### config.mk
export PLATFORM = asap7
export DESIGN_NAME = hazard_ctrl
export DESIGN_NICKNAME = d
export VERILOG_FILES = /design/src/rtl/hazard_pkg.sv /design/src/rtl/mem_stall_fsm.sv /design/src/rtl/hazard_ctrl.sv
export SDC_FILE = /design/constraint.sdc
export NUM_CORES = 1
export LEC_CHECK = 0
export BUFFER_PORTS_ARGS = -buffer_cell BUFx4_ASAP7_75t_R
export CORE_MARGIN = 1.5
export CORE_UTILIZATION = 30
export CORNER = WC
export CTS_BUF_LIST = BUFx16f_ASAP7_75t_R
export DETAILED_ROUTE_END_ITERATION = 12
export PLACE_DENSITY_LB_ADDON = 0.12
export SLEW_MARGIN = 20
export SYNTH_ARGS = -nofsm -noshare
export SYNTH_HDL_FRONTEND = slang
export SYNTH_SLANG_ARGS = --single-unit
### constraint.sdc
# times in ps, capacitances in fF
create_clock -name clk -period 661 [get_ports clk]
set_input_delay 99.15 -clock clk [delete_from_list [all_inputs] [get_ports clk]]
set_output_delay 99.15 -clock clk [all_outputs]
set_load 1 [all_outputs]
### src/rtl/hazard_pkg.sv
// Shared types for the pipeline hazard controller: memory-completion FSM
// states and the per-stage enable/flush pair.
package hazard_pkg;

    typedef enum logic [1:0] {
        RUN    = 2'd0,
        I_DONE = 2'd1,
        D_DONE = 2'd2
    } mem_fsm_t;

    typedef struct packed {
        logic en;
        logic flush;
    } pipe_ctrl_t;

    localparam pipe_ctrl_t CTRL_ADVANCE = '{en: 1'b1, flush: 1'b0};
    localparam pipe_ctrl_t CTRL_HOLD    = '{en: 1'b0, flush: 1'b0};
    localparam pipe_ctrl_t CTRL_SQUASH  = '{en: 1'b1, flush: 1'b1};

endpackage

### src/rtl/mem_stall_fsm.sv
// Tracks split I/D memory completions so a port that already finished is not
// re-issued while the other is still pending; exports the freeze condition.
module mem_stall_fsm
    import hazard_pkg::*;
(
    input  logic clk,
    input  logic rst,
    input  logic i_imem_req,
    input  logic i_imem_resp,
    input  logic i_dmem_req,
    input  logic i_dmem_resp,
    output logic o_imem_hold,
    output logic o_dmem_hold,
    output logic o_freeze
);

    mem_fsm_t r_state;
    mem_fsm_t w_next;
    logic     w_i_pend;
    logic     w_d_pend;

    // NOTE: sequential state uses non-blocking assignments so every flop
    // samples pre-edge values regardless of block evaluation order.
    always_ff @(posedge clk or posedge rst) begin
        if (rst) begin
            r_state <= RUN;
        end else begin
            r_state <= w_next;
        end
    end

    // NOTE: w_next is defaulted before the case so no path leaves it
    // unassigned, which would otherwise infer a latch.
    always_comb begin
        w_next = r_state;
        unique case (r_state)
            RUN: begin
                // Both responses together leave nothing outstanding, so stay in RUN.
                if (i_imem_resp && i_dmem_req && !i_dmem_resp) begin
                    w_next = I_DONE;
                end else if (i_dmem_resp && i_imem_req && !i_imem_resp) begin
                    w_next = D_DONE;
                end
            end
            I_DONE: begin
                if (i_dmem_resp) begin
                    w_next = RUN;
                end
            end
            D_DONE: begin
                if (i_imem_resp) begin
                    w_next = RUN;
                end
            end
            default: w_next = RUN;
        endcase
    end

    assign w_i_pend    = i_imem_req & ~i_imem_resp & (r_state != I_DONE);
    assign w_d_pend    = i_dmem_req & ~i_dmem_resp & (r_state != D_DONE);
    assign o_freeze    = w_i_pend | w_d_pend;
    assign o_imem_hold = (r_state == I_DONE);
    assign o_dmem_hold = (r_state == D_DONE);

endmodule

### src/rtl/hazard_ctrl.sv
// Pipeline hazard controller: combines memory freeze, EX redirects and
// load-use detection into per-stage enable/flush controls, plus perf counters.
module hazard_ctrl
    import hazard_pkg::*;
#(
    parameter int CNT_W = 32,
    parameter int REG_W = 5
) (
    input  logic             clk,
    input  logic             rst,
    input  logic [REG_W-1:0] id_rs1,
    input  logic [REG_W-1:0] id_rs2,
    input  logic             id_use_rs1,
    input  logic             id_use_rs2,
    input  logic [REG_W-1:0] ex_rd,
    input  logic             ex_mem_read,
    input  logic             ex_redirect,
    input  logic             imem_req,
    input  logic             imem_resp,
    input  logic             dmem_req,
    input  logic             dmem_resp,
    input  logic             perf_clear,
    output logic             pc_en,
    output logic             ifid_en,
    output logic             ifid_flush,
    output logic             idex_en,
    output logic             idex_flush,
    output logic             exmem_en,
    output logic             exmem_flush,
    output logic             memwb_en,
    output logic             memwb_flush,
    output logic             imem_hold,
    output logic             dmem_hold,
    output logic [CNT_W-1:0] stall_cnt,
    output logic [CNT_W-1:0] flush_cnt,
    output logic [CNT_W-1:0] loaduse_cnt
);

    localparam logic [CNT_W-1:0] CNT_MAX = '1;
    localparam logic [CNT_W-1:0] CNT_ONE = CNT_W'(1);

    logic       w_freeze;
    logic       w_loaduse;
    logic       w_pc_en;
    pipe_ctrl_t w_ifid;
    pipe_ctrl_t w_idex;
    pipe_ctrl_t w_exmem;
    pipe_ctrl_t w_memwb;
    logic       w_stall_inc;
    logic       w_flush_inc;
    logic       w_lu_inc;

    logic [CNT_W-1:0] r_stall_cnt;
    logic [CNT_W-1:0] r_flush_cnt;
    logic [CNT_W-1:0] r_loaduse_cnt;

    mem_stall_fsm u_mem_fsm (
        .clk         (clk),
        .rst         (rst),
        .i_imem_req  (imem_req),
        .i_imem_resp (imem_resp),
        .i_dmem_req  (dmem_req),
        .i_dmem_resp (dmem_resp),
        .o_imem_hold (imem_hold),
        .o_dmem_hold (dmem_hold),
        .o_freeze    (w_freeze)
    );

    // x0 is hard-wired zero, so a load targeting it never creates a hazard.
    assign w_loaduse = ex_mem_read & (ex_rd != '0) &
                       ((id_use_rs1 & (id_rs1 == ex_rd)) |
                        (id_use_rs2 & (id_rs2 == ex_rd)));

    // Priority: freeze > redirect > load-use bubble > normal advance.
    always_comb begin
        w_pc_en = 1'b1;
        w_ifid  = CTRL_ADVANCE;
        w_idex  = CTRL_ADVANCE;
        w_exmem = CTRL_ADVANCE;
        w_memwb = CTRL_ADVANCE;
        if (w_freeze) begin
            w_pc_en = 1'b0;
            w_ifid  = CTRL_HOLD;
            w_idex  = CTRL_HOLD;
            w_exmem = CTRL_HOLD;
            w_memwb = CTRL_HOLD;
        end else if (ex_redirect) begin
            w_ifid = CTRL_SQUASH;
            w_idex = CTRL_SQUASH;
        end else if (w_loaduse) begin
            w_pc_en = 1'b0;
            w_ifid  = CTRL_HOLD;
            w_idex  = CTRL_SQUASH;
        end
    end

    assign pc_en       = w_pc_en;
    assign ifid_en     = w_ifid.en;
    assign ifid_flush  = w_ifid.flush;
    assign idex_en     = w_idex.en;
    assign idex_flush  = w_idex.flush;
    assign exmem_en    = w_exmem.en;
    assign exmem_flush = 1'b0;
    assign memwb_en    = w_memwb.en;
    assign memwb_flush = 1'b0;

    assign w_stall_inc = w_freeze | (w_loaduse & ~ex_redirect);
    assign w_flush_inc = ex_redirect & ~w_freeze;
    assign w_lu_inc    = w_loaduse & ~ex_redirect & ~w_freeze;

    // Counters saturate at all-ones; clear wins over a same-cycle increment.
    always_ff @(posedge clk or posedge rst) begin
        if (rst) begin
            r_stall_cnt   <= '0;
            r_flush_cnt   <= '0;
            r_loaduse_cnt <= '0;
        end else if (perf_clear) begin
            r_stall_cnt   <= '0;
            r_flush_cnt   <= '0;
            r_loaduse_cnt <= '0;
        end else begin
            if (w_stall_inc && r_stall_cnt != CNT_MAX) begin
                r_stall_cnt <= r_stall_cnt + CNT_ONE;
            end
            if (w_flush_inc && r_flush_cnt != CNT_MAX) begin
                r_flush_cnt <= r_flush_cnt + CNT_ONE;
            end
            if (w_lu_inc && r_loaduse_cnt != CNT_MAX) begin
                r_loaduse_cnt <= r_loaduse_cnt + CNT_ONE;
            end
        end
    end

    assign stall_cnt   = r_stall_cnt;
    assign flush_cnt   = r_flush_cnt;
    assign loaduse_cnt = r_loaduse_cnt;

endmodule
### asap7_excerpts/config.mk
# From asap7/config.mk (excerpt)
# The design's config.mk overrides what is set with ?=.
export DONT_USE_CELLS          = *x1p*_ASAP7* *xp*_ASAP7*
export DONT_USE_CELLS          += SDF* ICG*
export PLACE_DENSITY ?= 0.60
export MIN_ROUTING_LAYER       ?= M2
export MIN_CLK_ROUTING_LAYER   ?= M4
export MAX_ROUTING_LAYER       ?= M7
### asap7_excerpts/tech.lef
# From asap7/lef/asap7_tech_1x_201209.lef (excerpt)
LAYER M1
  TYPE ROUTING ;
  DIRECTION VERTICAL ;
  PITCH 0.036 ;
  WIDTH 0.018 ;
END M1
LAYER M2
  TYPE ROUTING ;
  DIRECTION HORIZONTAL ;
  WIDTH 0.018 ;
  PITCH 0.045 0.036 ;
END M2
LAYER M3
  TYPE ROUTING ;
  DIRECTION VERTICAL ;
  PITCH 0.036 ;
  WIDTH 0.018 ;
END M3
LAYER M4
  TYPE ROUTING ;
  DIRECTION HORIZONTAL ;
  PITCH 0.048 ;
  WIDTH 0.024 ;
END M4
LAYER M5
  TYPE ROUTING ;
  DIRECTION VERTICAL ;
  PITCH 0.048 ;
  WIDTH 0.024 ;
END M5
LAYER M6
  TYPE ROUTING ;
  DIRECTION HORIZONTAL ;
  PITCH 0.064 ;
  WIDTH 0.032 ;
END M6
LAYER M7
  TYPE ROUTING ;
  DIRECTION VERTICAL ;
  PITCH 0.064 ;
  WIDTH 0.032 ;
  TYPE ROUTING ;
  DIRECTION VERTICAL ;
END M7
# From asap7/lef/asap7sc7p5t_28_R_1x_220121a.lef (excerpt)
SITE asap7sc7p5t
  CLASS CORE ;
  SIZE 0.054 BY 0.270 ;
END asap7sc7p5t
### asap7_excerpts/setRC.tcl
# From asap7/setRC.tcl (excerpt)
# kohm/um and fF/um, for estimates until the routed wires are extracted.
set_layer_rc -layer M2 -resistance 4.62311E-02 -capacitance 1.84542E-01
set_layer_rc -layer M3 -resistance 3.63251E-02 -capacitance 1.53955E-01
set_layer_rc -layer M4 -resistance 2.03083E-02 -capacitance 1.89434E-01
set_layer_rc -layer M5 -resistance 1.93005E-02 -capacitance 1.71593E-01
set_layer_rc -layer M6 -resistance 1.18619E-02 -capacitance 1.76146E-01
set_layer_rc -layer M7 -resistance 1.25311E-02 -capacitance 1.47030E-01
set_wire_rc -signal -resistance 3.23151E-02 -capacitance 1.73323E-01
set_wire_rc -clock -resistance 5.13971E-02 -capacitance 1.44549E-01
### asap7_excerpts/cells.lib
/* Parts of the Liberty data used for synthesis and timing (excerpt, values as in the source).
   Cells: for some kinds of gate, the type with the most instances after synthesis (run 1). Some
   cells of the worst setup path after synthesis (run 1) are included. Some of that path's arcs have
   their delay table, with only the index points near the path's slews and loads. Further tables are
   examples, with their first few index points only. All files have the units and conditions of the
   first. Other cells, attributes and tables are omitted. */
/* asap7/lib/NLDM/asap7sc7p5t_AO_RVT_SS_nldm_211120.lib.gz */
library (asap7sc7p5t_AO_RVT_SS_nldm_211120) {
  delay_model : table_lookup;
  capacitive_load_unit (1,ff);
  leakage_power_unit : "1pW";
  time_unit : "1ps";
  voltage_unit : "1V";
  nom_temperature : 100;
  nom_voltage : 0.63;
  operating_conditions (PVT_0P63V_100C) {
    process : 1;
    temperature : 100;
    voltage : 0.63;
  }
  power_lut_template (power_template_7x7_x1) {
    variable_1 : input_transition_time;
    variable_2 : total_output_net_capacitance;
  }
  cell (AO21x1_ASAP7_75t_R) {
    area : 0.08748;
    leakage_power () {
      value : 1595.57;
    }
    pin (Y) {
      direction : output;
      function : "(A1 * A2) + (B)";
      internal_power () {
        related_pin : "B";
        when : "(!A1 * !A2)";
        rise_power (power_template_7x7_x1) {
          index_1 ("5, 10");
          index_2 ("0.72, 1.44, 2.88");
          values ( \
            "0.0825674, 0.085276, 0.087346", \
            "0.0801757, 0.0829891, 0.0852547" \
          );
        }
      }
    }
    pin (A1) {
      direction : input;
      capacitance : 0.514506;
    }
    pin (A2) {
      direction : input;
      capacitance : 0.528252;
    }
    pin (B) {
      direction : input;
      capacitance : 0.529141;
    }
  }
}
/* asap7/lib/NLDM/asap7sc7p5t_INVBUF_RVT_SS_nldm_220122.lib.gz */
library (asap7sc7p5t_INVBUF_RVT_SS_nldm_211120) {
  lu_table_template (delay_template_7x7_x1) {
    variable_1 : input_net_transition;
    variable_2 : total_output_net_capacitance;
  }
  cell (BUFx3_ASAP7_75t_R) {
    area : 0.08748;
    pin (Y) {
      direction : output;
      function : "A";
      timing () {
        related_pin : "A";
        timing_sense : positive_unate;
        timing_type : combinational;
        cell_fall (delay_template_7x7_x1) {
          index_1 ("10, 20, 40");
          index_2 ("2.88, 5.76, 11.52");
          values ( \
            "29.8185, 35.4588, 45.4512", \
            "33.4763, 39.1304, 49.1311", \
            "40.4033, 46.0787, 56.0753" \
          );
        }
      }
    }
    pin (A) {
      direction : input;
      capacitance : 0.587707;
    }
  }
  cell (INVx1_ASAP7_75t_R) {
    area : 0.04374;
    leakage_power () {
      value : 707.158;
    }
    pin (Y) {
      direction : output;
      function : "!A";
    }
    pin (A) {
      direction : input;
      capacitance : 0.578766;
    }
  }
}
/* asap7/lib/NLDM/asap7sc7p5t_SEQ_RVT_SS_nldm_220123.lib */
library (asap7sc7p5t_SEQ_RVT_SS_nldm_220123) {
  lu_table_template (delay_template_7x7) {
    variable_1 : input_net_transition;
    variable_2 : total_output_net_capacitance;
  }
  power_lut_template (passive_power_template_7x1) {
    variable_1 : input_transition_time;
  }
  cell (DFFASRHQNx1_ASAP7_75t_R) {
    area : 0.37908;
    leakage_power () {
      value : 4004.39;
    }
    pin (QN) {
      direction : output;
      function : "IQN";
      timing () {
        related_pin : "CLK";
        timing_sense : non_unate;
        timing_type : rising_edge;
        cell_fall (delay_template_7x7) {
          index_1 ("5, 10");
          index_2 ("2.88, 5.76");
          values ( \
            "103.894, 124.444", \
            "105.75, 126.286" \
          );
        }
      }
    }
    pin (CLK) {
      direction : input;
      capacitance : 0.433982;
      internal_power () {
        when : "(!D * !RESETN * !SETN * !QN)";
        rise_power (passive_power_template_7x1) {
          index_1 ("5, 10, 20");
          values ( \
            "0.212268, 0.210696, 0.208206" \
          );
        }
      }
    }
    pin (D) {
      direction : input;
      capacitance : 0.527811;
    }
    pin (RESETN) {
      direction : input;
      capacitance : 0.704025;
    }
    pin (SETN) {
      direction : input;
      capacitance : 1.02641;
    }
    ff (IQN,IQNN) {
      clear : "!SETN";
      clocked_on : "CLK";
      next_state : "!D";
      preset : "!RESETN";
    }
  }
}
/* asap7/lib/NLDM/asap7sc7p5t_SIMPLE_RVT_SS_nldm_211120.lib.gz */
library (asap7sc7p5t_SIMPLE_RVT_SS_nldm_211120) {
  lu_table_template (delay_template_7x7_x1) {
    variable_1 : input_net_transition;
    variable_2 : total_output_net_capacitance;
  }
  cell (NAND2x1_ASAP7_75t_R) {
    area : 0.08748;
    pin (Y) {
      direction : output;
      function : "(!A) + (!B)";
      timing () {
        related_pin : "B";
        timing_sense : negative_unate;
        timing_type : combinational;
        cell_rise (delay_template_7x7_x1) {
          index_1 ("20, 40, 80");
          index_2 ("0.72, 1.44, 2.88");
          values ( \
            "17.548, 22.3197, 31.8669", \
            "23.1055, 29.3877, 39.2225", \
            "30.7731, 39.3122, 52.6255" \
          );
        }
      }
    }
    pin (A) {
      direction : input;
      capacitance : 0.924899;
    }
    pin (B) {
      direction : input;
      capacitance : 0.924444;
    }
  }
  cell (OR4x1_ASAP7_75t_R) {
    area : 0.10206;
    pin (Y) {
      direction : output;
      function : "(A) + (B) + (C) + (D)";
      timing () {
        related_pin : "C";
        timing_sense : positive_unate;
        timing_type : combinational;
        cell_fall (delay_template_7x7_x1) {
          index_1 ("20, 40, 80");
          index_2 ("0.72, 1.44, 2.88, 5.76");
          values ( \
            "58.7006, 65.0076, 75.1061, 91.827", \
            "62.1578, 68.4598, 78.5703, 95.2756", \
            "68.5641, 74.97, 85.1382, 101.969" \
          );
        }
      }
    }
    pin (A) {
      direction : input;
      capacitance : 0.553988;
    }
    pin (B) {
      direction : input;
      capacitance : 0.50988;
    }
    pin (C) {
      direction : input;
      capacitance : 0.505853;
    }
    pin (D) {
      direction : input;
      capacitance : 0.524946;
    }
  }
  cell (OR5x1_ASAP7_75t_R) {
    area : 0.11664;
    pin (Y) {
      direction : output;
      function : "(A) + (B) + (C) + (D) + (E)";
      timing () {
        related_pin : "E";
        timing_sense : positive_unate;
        timing_type : combinational;
        cell_fall (delay_template_7x7_x1) {
          index_1 ("40, 80");
          index_2 ("0.72, 1.44, 2.88");
          values ( \
            "76.7967, 83.8743, 95.0801", \
            "81.9727, 89.0235, 100.183" \
          );
        }
      }
    }
    pin (A) {
      direction : input;
      capacitance : 0.483058;
    }
    pin (B) {
      direction : input;
      capacitance : 0.434739;
    }
    pin (C) {
      direction : input;
      capacitance : 0.433194;
    }
    pin (D) {
      direction : input;
      capacitance : 0.434474;
    }
    pin (E) {
      direction : input;
      capacitance : 0.47167;
    }
  }
}
Word level (Yosys, flattened, before mapping) --
Index checks and enable logic that the tools add are counted.
Cells by class: $add $sub $neg 3, eq/ne operators 12, multiplexer cells 21, bitwise operators 18, reductions and logical operators 15
Operators with widths (number):
- $mux 32 | 6
- $add 32x1->32 const B | 3
- $ne 32x32->1 const B | 3
- $mux 2 | 9
- $and 1x1->1 | 11
- $eq 5x5->1 | 2
- $logic_and 1x1->1 | 7
- $ne 2x2->1 const B | 3
- $pmux 2 s3 | 1
- $reduce_bool 2->1 | 3
- $mux 1 | 5
- $reduce_bool 5->1 | 1
- $not 1->1 | 4
- $ne 3x1->1 const B | 1
- $or 1x1->1 | 3
- $reduce_and 3->1 | 1
- $eq 2x1->1 const B | 1
- $eq 2x2->1 const B | 1
- $logic_not 1->1 | 2
- $logic_not 2->1 | 1
- $ne 2x1->1 const B | 1
Word-level totals: register bits 98, bits of input ports 26, word-level logic and storage cells 73

Depth between registers and ports, before layout --
Gate-level depths: netlist (run 1).
depth in word-level cells 9, depth in mapped cells 10, depth with buffers taken out 7

By module --
Synthesis (run 1) repeated with hierarchy kept, for this count alone.
Second synthesis, totals: cells, all modules 651, area, all modules 87.393 um^2
Modules (own cells, without submodules):
- hazard_ctrl | instances 1, cells an instance 633, area each 85.278 um^2, sequential area each 36.392 um^2
- mem_stall_fsm | instances 1, cells an instance 18, area each 2.114 um^2, sequential area each 0.758 um^2

Worst setup path before layout (run 1) --
OpenSTA, ideal clock, no wires.
kind register to register, start point register r_flush_cnt[4], in the netlist flush_cnt[4], end point register r_flush_cnt[25], in the netlist flush_cnt[25], setup time 36.1 ps, arrival 566.3 ps, slack 58.6 ps, cell stages (with the launch flop) 9, clock period less this slack 602.4 ps, cell sequence DFFASRHQNx1 -> OR5x1 -> OR5x1 -> BUFx3 -> OR4x1 -> BUFx3 -> OR4x1 -> OR4x1 -> NAND2x1
On the way: longest elaborated chain between the ends 3, elaborated cells between the ends (all ways) 6, those cells by class add/sub: 1; eq/ne: 1; mux: 2; reduce/logical: 2
Ends and longest elaborated chain:
- start: declaration | RTL line hazard_ctrl.sv:54 | logic [CNT_W-1:0] r_flush_cnt;
- start signal: assignment | RTL line hazard_ctrl.sv:126 | r_flush_cnt <= r_flush_cnt + CNT_ONE;
- $add 32x1->32 or $ne 32x32->1 (tied branches) | RTL line hazard_ctrl.sv:126, hazard_ctrl.sv:125
- $mux 32 or $logic_and 1x1->1 (tied branches) | RTL line hazard_ctrl.sv:125 | if (w_flush_inc && r_flush_cnt != CNT_MAX) begin
- $mux 32 or $reduce_bool 2->1 (tied branches)
Several ways; a longest one is shown, not always the timed one. The select of a mux whose other input is x is not followed. A chain may end at the register's enable or synchronous reset.

Worst setup path in the final report (run 1) --
start point register r_flush_cnt[3], in the netlist flush_cnt[3], end point register r_flush_cnt[25], in the netlist flush_cnt[25]
The elaborated chain is that of the path after synthesis.

The excerpt's cells in the synthesized netlist (run 1) --
Instances and area:
- INVx1 | number 123, area 5.380 um^2
- DFFASRHQNx1 | number 98, area 37.150 um^2
- AO21x1 | number 64, area 5.599 um^2
- OR4x1 | number 43, area 4.389 um^2
- NAND2x1 | number 27, area 2.362 um^2
- OR5x1 | number 15, area 1.750 um^2
- BUFx3 | number 2, area 0.175 um^2
- other types (25) | number 345, area 36.756 um^2
- total | number 717, area 93.560 um^2

Worst setup path after synthesis (run 1), arc by arc --
OpenSTA, ideal clock, no wires.
Start of the path: kind register to register, clock arrival at the launching flip-flop 0.0 ps
Arcs:
- DFFASRHQNx1 | pins CLK -> QN, edges rise -> fall, slew at the input 0.0 ps, fanout 4, output load 3.16 fF, cell delay 104.0 ps, arrival at the output 104.0 ps
- OR5x1 | pins E -> Y, edges fall -> fall, slew at the input 62.7 ps, fanout 5, output load 2.87 fF, cell delay 97.9 ps, arrival at the output 202.0 ps
- OR5x1 | pins E -> Y, edges fall -> fall, slew at the input 49.2 ps, fanout 1, output load 0.59 fF, cell delay 76.7 ps, arrival at the output 278.6 ps
- BUFx3 | pins A -> Y, edges fall -> fall, slew at the input 24.8 ps, fanout 6, output load 4.42 fF, cell delay 38.2 ps, arrival at the output 316.8 ps
- OR4x1 | pins D -> Y, edges fall -> fall, slew at the input 22.3 ps, fanout 1, output load 0.59 fF, cell delay 58.9 ps, arrival at the output 375.7 ps
- BUFx3 | pins A -> Y, edges fall -> fall, slew at the input 21.2 ps, fanout 10, output load 5.98 fF, cell delay 39.9 ps, arrival at the output 415.7 ps
- OR4x1 | pins C -> Y, edges fall -> fall, slew at the input 27.2 ps, fanout 3, output load 1.88 fF, cell delay 69.3 ps, arrival at the output 485.0 ps
- OR4x1 | pins D -> Y, edges fall -> fall, slew at the input 35.0 ps, fanout 1, output load 0.92 fF, cell delay 63.9 ps, arrival at the output 548.9 ps
- NAND2x1 | pins B -> Y, edges fall -> rise, slew at the input 24.6 ps, fanout 1, output load 0.53 fF, cell delay 17.5 ps, arrival at the output 566.3 ps
At the end point: arrival 566.3 ps, data required time 624.9 ps, slack 58.6 ps

==> results of run 1 <==
==> layout by cell type (no fill, tap or decap), types with 16 or more instances in the layout <==
cell type    count
AND3x1          57
AO21x1          63
AOI21x1         16
BUFx2           20
BUFx4          130
DFFASRHQNx1     98
INVx1          122
NAND2x1         27
NOR2x1          25
OA211x2         37
OR3x1           32
OR4x1           43
TIEHIx1         98
==> where the power goes <==
part	total, W	internal, W	switching, W
Clock	0.000133	0.0000760	0.0000569
Sequential	0.0000771	0.0000762	0.000000691
Combinational	0.0000333	0.0000117	0.0000204
==> cells by family after synthesis <==
| kind of cell | Yosys count |
|---|---|
| AO/OA/AOI/OAI | 169 |
| other | 2 |
| flip-flops | 98 |
| XOR/XNOR | 13 |
| buffers and inverters | 189 |
| AND/OR/NAND/NOR | 246 |
==> area by class of cell <==
cell class	count	area share, %
inverter	123	4.726
clock inverter	7	0.4170
sequential	98	32.20
tap	128	3.235
multi-input combinational	428	39.97
tie	100	3.791
timing repair buffer	154	13.17
clock buffer	9	2.502
==> worst min-delay path by stage <==
stage,start,end,cells past startpoint
2_1_floorplan,stall_cnt[15],stall_cnt[15],1
3_3_place_gp,stall_cnt[15],stall_cnt[15],1
3_5_place_dp,stall_cnt[15],stall_cnt[15],1
4_1_cts,imem_resp,u_mem_fsm.r_state[1],3
5_1_grt,imem_resp,u_mem_fsm.r_state[1],3
6_report,imem_resp,u_mem_fsm.r_state[1],3
==> registers in the layout, indices dropped and copies added (netlist names) <==
register / count
loaduse_cnt: 32
flush_cnt: 32
stall_cnt: 32
u_mem_fsm.r_state: 2
==> per-stage QoR <==
| stage | total power (W) | cells |
|---|---|---|
| final | 0.0002434 | 1047 |
| after global routing | 0.0002519 | 1047 |
| after CTS | 0.0002457 | 1047 |
| after detailed placement | 0.0001122 | 1031 |
| after global placement | 0.0001123 | 1031 |
| after floorplan | 0.0001024 | 815 |
==> routing by layer <==
metal  vias to the layer above  GRT usage, %  wire (microns)
M2                        4222         15.92            1039
M4                          97         1.859             157
M7                           -             0               0
M6                           0             0               0
M5                           0         2.071              96
M3                         343         13.42            1171
M1                        2764             -               -
==> worst reg2reg max path: cells and delay by family (launching register included) <==
family / cells / stage delay, ps
DFF: 1 / 110
and+or+nand+nor: 6 / 474
==> results.json, run 1 <==
{
  "status": "completed",
  "cts_setup_buffers": 0,
  "syn_area_sq_um": 93.56,
  "peakVddDrop_mv": 1.452,
  "clk_pin_slew_ps": 19,
  "yosys.area.top_type": "DFFASRHQNx1",
  "insertion_delay_ps": 70,
  "grt_max_degree": 60,
  "layout_min_cycle_time_ps": 619.4,
  "tightest_slew_ps": 235.2,
  "synth_top_area_share_pct": 39.71,
  "root_buffer": "BUFx16f",
  "drcViolationCount": 0,
  "p_per_area_nw_per_um2": 2109,
  "vias_per_cell": 7.093,
  "whs_ps": 74.79,
  "maxSlewViolCount": 0,
  "rsz0062_at_grt": "no",
  "critical_path_depth": 6,
  "postCtsHoldBufs": 0,
  "ant_nets": 0,
  "diodes": 0,
  "cp-endpoint": "flush_cnt[25]",
  "slew_headroom_pct": 26.51,
  "wl_per_cell_microns": 2.354,
  "dp_slack_ps": 49.35,
  "timing.rr.start": "flush_cnt[3]",
  "seqCellArea_sq_um": 37.15,
  "ff2ff_setup_slack_ps": 42,
  "required_ps": 694,
  "cts_resized": 0,
  "gp_congestion": 0.5373,
  "slowest_stage": "DFFASRHQNx1",
  "post-route-period-util_pct": 93.71,
  "maxCapViolCount": 0,
  "cts_tree": "done",
  "placedInstanceArea_sq_um": 112.0,
  "path_class": "flop to flop",
  "synth_area_leaders": "DFFASRHQNx1 (40%), AO21x1 (6.0%), INVx1 (5.8%)",
  "die_w_microns": 20.66,
  "num_rows": 64,
  "fillers": 1589,
  "ys.flop_type": "DFFASRHQNx1",
  "crit_path_start_kind": "flop",
  "arrival_ps": 652,
  "cp-end-kind": "flop",
  "dieHeight_microns": 20.66,
  "multi_input_area_sq_um": 46.12,
  "finClkSkew_ps": 7.098,
  "core_area_sq_um": 304.2,
  "synth-async-reset-ratio_pct": 100.0,
  "fmax_mhz": 1614,
  "synth_top_cells_by_count": "INVx1 (123), DFFASRHQNx1 (98), AO21x1 (64), BUFx2 (64), AND3x1 (57)",
  "synthAdderAreaFrac_pct": 0,
  "synthCells": 717,
  "vias": 7426,
  "area_growth_pct": 23.33,
  "min-delay-path-class": "input pin to flop",
  "synth_compound_area_share_pct": 21.54,
  "hpwl_microns": 1781,
  "syn_area_per_cell_sq_um": 0.1305,
  "synth_comb_area_leader": "simple AND/OR/NAND/NOR gates",
  "initial_utilization_pct": 30.76,
  "synth-simple-area-share_pct": 25.49,
  "first_global_vias": 6864,
  "wirelength_microns": 2465,
  "ys_ff_latch": 98,
  "critPathBufInv": 0,
  "io_buffers": 130,
  "drive_gt1_share_pct": 29.27,
  "grt_pass1_wl_microns": 3781,
  "critPathMaxStageDelay_ps": 110,
  "dr.pass1.iters": 3,
  "tns_ps": 0,
  "crit_start": "flush_cnt[3]",
  "clock-sinks": 98,
  "synth_most_common_cell": "INVx1",
  "r2r_cells": 6,
  "track_usage_pct": 6.822,
  "cp_max_fo": 10,
  "cts_buffers": 9,
  "overflow": 0,
  "r2r-end": "flush_cnt[25]",
  "setup_viol": 0,
  "ys_warn_count": 1,
  "synth_xor_area_share_pct": 2.244,
  "htreeDepth": 3,
  "path_cells": "OR5x1 -> OR5x1 -> OR4x1 -> OR4x1 -> OR4x1 -> NAND2x1",
  "pin_count": 133,
  "die_area_sq_um": 426.8,
  "fin_nets": 940,
  "worst_path_most_repeated_cell": "OR4x1",
  "ys_seq_area_share_pct": 39.71,
  "power.leakage_nw": 1426,
  "cts_max_path_buffers": 2,
  "hold_violations": 0,
  "final_util_pct": 37.93,
  "ys_types": 32,
  "path_delay_family": "simple AND/OR/NAND/NOR gates",
  "fin_ws_ps": 41.60,
  "drt_iter0_drc": 213,
  "final_area_sq_um": 115.4
}
Power figures use the tool's default switching activity.
==> inputs of run 2 (changes only) <==
--- a/config.mk
+++ b/config.mk
@@ -11,6 +11,7 @@
 export CORNER = WC
 export CTS_BUF_LIST = BUFx16f_ASAP7_75t_R
 export DETAILED_ROUTE_END_ITERATION = 12
+export GPL_ROUTABILITY_DRIVEN = 0
 export PLACE_DENSITY_LB_ADDON = 0.12
 export SLEW_MARGIN = 20
 export SYNTH_ARGS = -nofsm -noshare
==> constraint.sdc (replaced) <==
# times in ps, capacitances in fF
create_clock -name clk -period 560 [get_ports clk]
set_input_delay 84 -clock clk [delete_from_list [all_inputs] [get_ports clk]]
set_output_delay 84 -clock clk [all_outputs]
set_load 1 [all_outputs]
==> run 2 against run 1 <==
Compared with the run above: largest power group unchanged; sequential power up 18%; critical path depth unchanged; combinational power up 25%; critical endpoint is now stall_cnt[9]; global-route usage up 0.32 points; cell count up 5.5%; maximum frequency up 13%; power up 19%.
==> results.json, run 2 (synthesized netlist as in run 1, its figures left out) <==
{
  "fillers": 1615,
  "critPathMaxStageDelay_ps": 99,
  "dr.pass1.iters": 4,
  "min-delay-start": "imem_resp",
  "vias": 7607,
  "area_growth_pct": 28.36,
  "ant_nets": 0,
  "p_total_w": 0.0002887,
  "first_global_vias": 7097,
  "drcViolationCount": 0,
  "cp-end-kind": "flop",
  "required_ps": 595,
  "post-route-period-util_pct": 97.51,
  "final_util_pct": 39.48,
  "critPathBufInv": 0,
  "pin_count": 133,
  "io_buffers": 130,
  "arrival_ps": 581,
  "wirelength_microns": 2542,
  "track_usage_pct": 7.139,
  "multi_input_area_sq_um": 46.25,
  "path_cells": "OR5x1 -> OR5x1 -> OR3x1 -> NOR2x1 -> OR4x1 -> OA211x2",
  "fmax_mhz": 1831,
  "drt_iter0_drc": 146,
  "finClkSkew_ps": 6.292,
  "maxSlewViolCount": 0,
  "vias_per_cell": 6.884,
  "core_area_sq_um": 304.2,
  "power.leakage_nw": 1526,
  "ff2ff_setup_slack_ps": 14,
  "timing.rr.start": "stall_cnt[26]",
  "clock-sinks": 98,
  "die_area_sq_um": 426.8,
  "cts_max_path_buffers": 2,
  "hold_violations": 0,
  "top_layer_used": "M5",
  "cp-endpoint": "stall_cnt[9]",
  "grt_pass1_wl_microns": 3920,
  "seqCellArea_sq_um": 37.15,
  "root_buffer": "BUFx16f",
  "final_cell_mix": "BUFx4 (130), INVx1 (121), DFFASRHQNx1 (98), TIEHIx1 (98), BUFx2 (71)",
  "hpwl_microns": 1917,
  "htreeDepth": 3,
  "dieHeight_microns": 20.66,
  "r2r_cells": 6,
  "rsz0062_at_grt": "no",
  "insertion_delay_ps": 70,
  "slowest_stage": "DFFASRHQNx1",
  "die_w_microns": 20.66,
  "m3_length_microns": 1159,
  "path_class": "flop to flop",
  "crit_start": "stall_cnt[26]",
  "p_per_area_nw_per_um2": 2404,
  "final_common_cell": "BUFx4",
  "status": "completed",
  "setup_viol": 0,
  "peakVddDrop_mv": 1.723,
  "worstHoldPathCells": 3,
  "wl_m2_microns": 1080,
  "critical_path_depth": 6,
  "maxCapViolCount": 0,
  "clk_pin_slew_ps": 19,
  "num_rows": 64,
  "cts_buffers": 9,
  "grt_max_degree": 44,
  "min-delay-path-class": "input pin to flop",
  "fin_nets": 998,
  "wl_per_cell_microns": 2.300,
  "slew_headroom_pct": 49.65,
  "drive_gt1_share_pct": 33.67,
  "path_delay_family": "simple AND/OR/NAND/NOR gates",
  "worst_path_most_repeated_cell": "OR5x1",
  "r2r-end": "stall_cnt[9]",
  "cts_tree": "done",
  "overflow": 0,
  "whs_ps": 60.53,
  "tightest_slew_ps": 161.1,
  "diodes": 0,
  "crit_path_start_kind": "flop",
  "cp_max_fo": 12,
  "initial_utilization_pct": 30.76,
  "wl_m4_microns": 218,
  "layout_min_cycle_time_ps": 546.1
}
-- run 2: worst register-to-register path, delay by kind of cell (launching register included) --
family	cells	stage delay (ps)
AOI/OAI and AO/OA	1	45
DFF	1	99
and+or+nand+nor	5	368
-- run 2: repair_timing --
action                                  4_1_cts  5_1_grt
gates resized for setup                       0        2
setup buffers                                 0        2
endpoints found under the setup margin        0        6
hold buffers                                  0        0
-- run 2: layout make-up --
cell class / instances / share of cell area (%)
Tap cell: 128 / 3.108
Sequential cell: 98 / 30.93
Timing Repair Buffer: 212 / 16.45
Tie cell: 100 / 3.642
Multi-Input combinational cell: 428 / 38.51
Inverter: 123 / 4.553
Clock inverter: 7 / 0.4006
Clock buffer: 9 / 2.404
-- run 2: per-stage QoR --
stage	area (sq um)	std cells	setup WS, ps	TNS [ps]
final	120.1	1105	13.93	0
after global routing	120.1	1105	1.258	0
after CTS	119.9	1103	11.85	0
after detailed placement	116.6	1087	16.87	0
after global placement	116.6	1087	18.13	0
after floorplan	98.15	815	-21.23	-45.39
-- run 2: worst min path at each step --
stage	to	slack, ps
5_1_grt	u_mem_fsm.r_state[1]	60
3_3_place_gp	stall_cnt[15]	92
2_1_floorplan	stall_cnt[15]	85
6_report	u_mem_fsm.r_state[1]	61
3_5_place_dp	stall_cnt[15]	92
4_1_cts	u_mem_fsm.r_state[1]	57
-- run 2: routing by layer --
| layer | GRT usage (%) | vias up |
|---|---|---|
| M5 | 1.959 | 0 |
| M1 | - | 2878 |
| M7 | 0 | - |
| M2 | 17.01 | 4245 |
| M4 | 2.418 | 80 |
| M3 | 13.54 | 404 |
| M6 | 0 | 0 |
-- run 2: power by group --
group          switching (W)  total (W)  internal [W]
registers        0.000000493  0.0000906     0.0000900
logic              0.0000247  0.0000416     0.0000156
clock network      0.0000668   0.000157     0.0000897
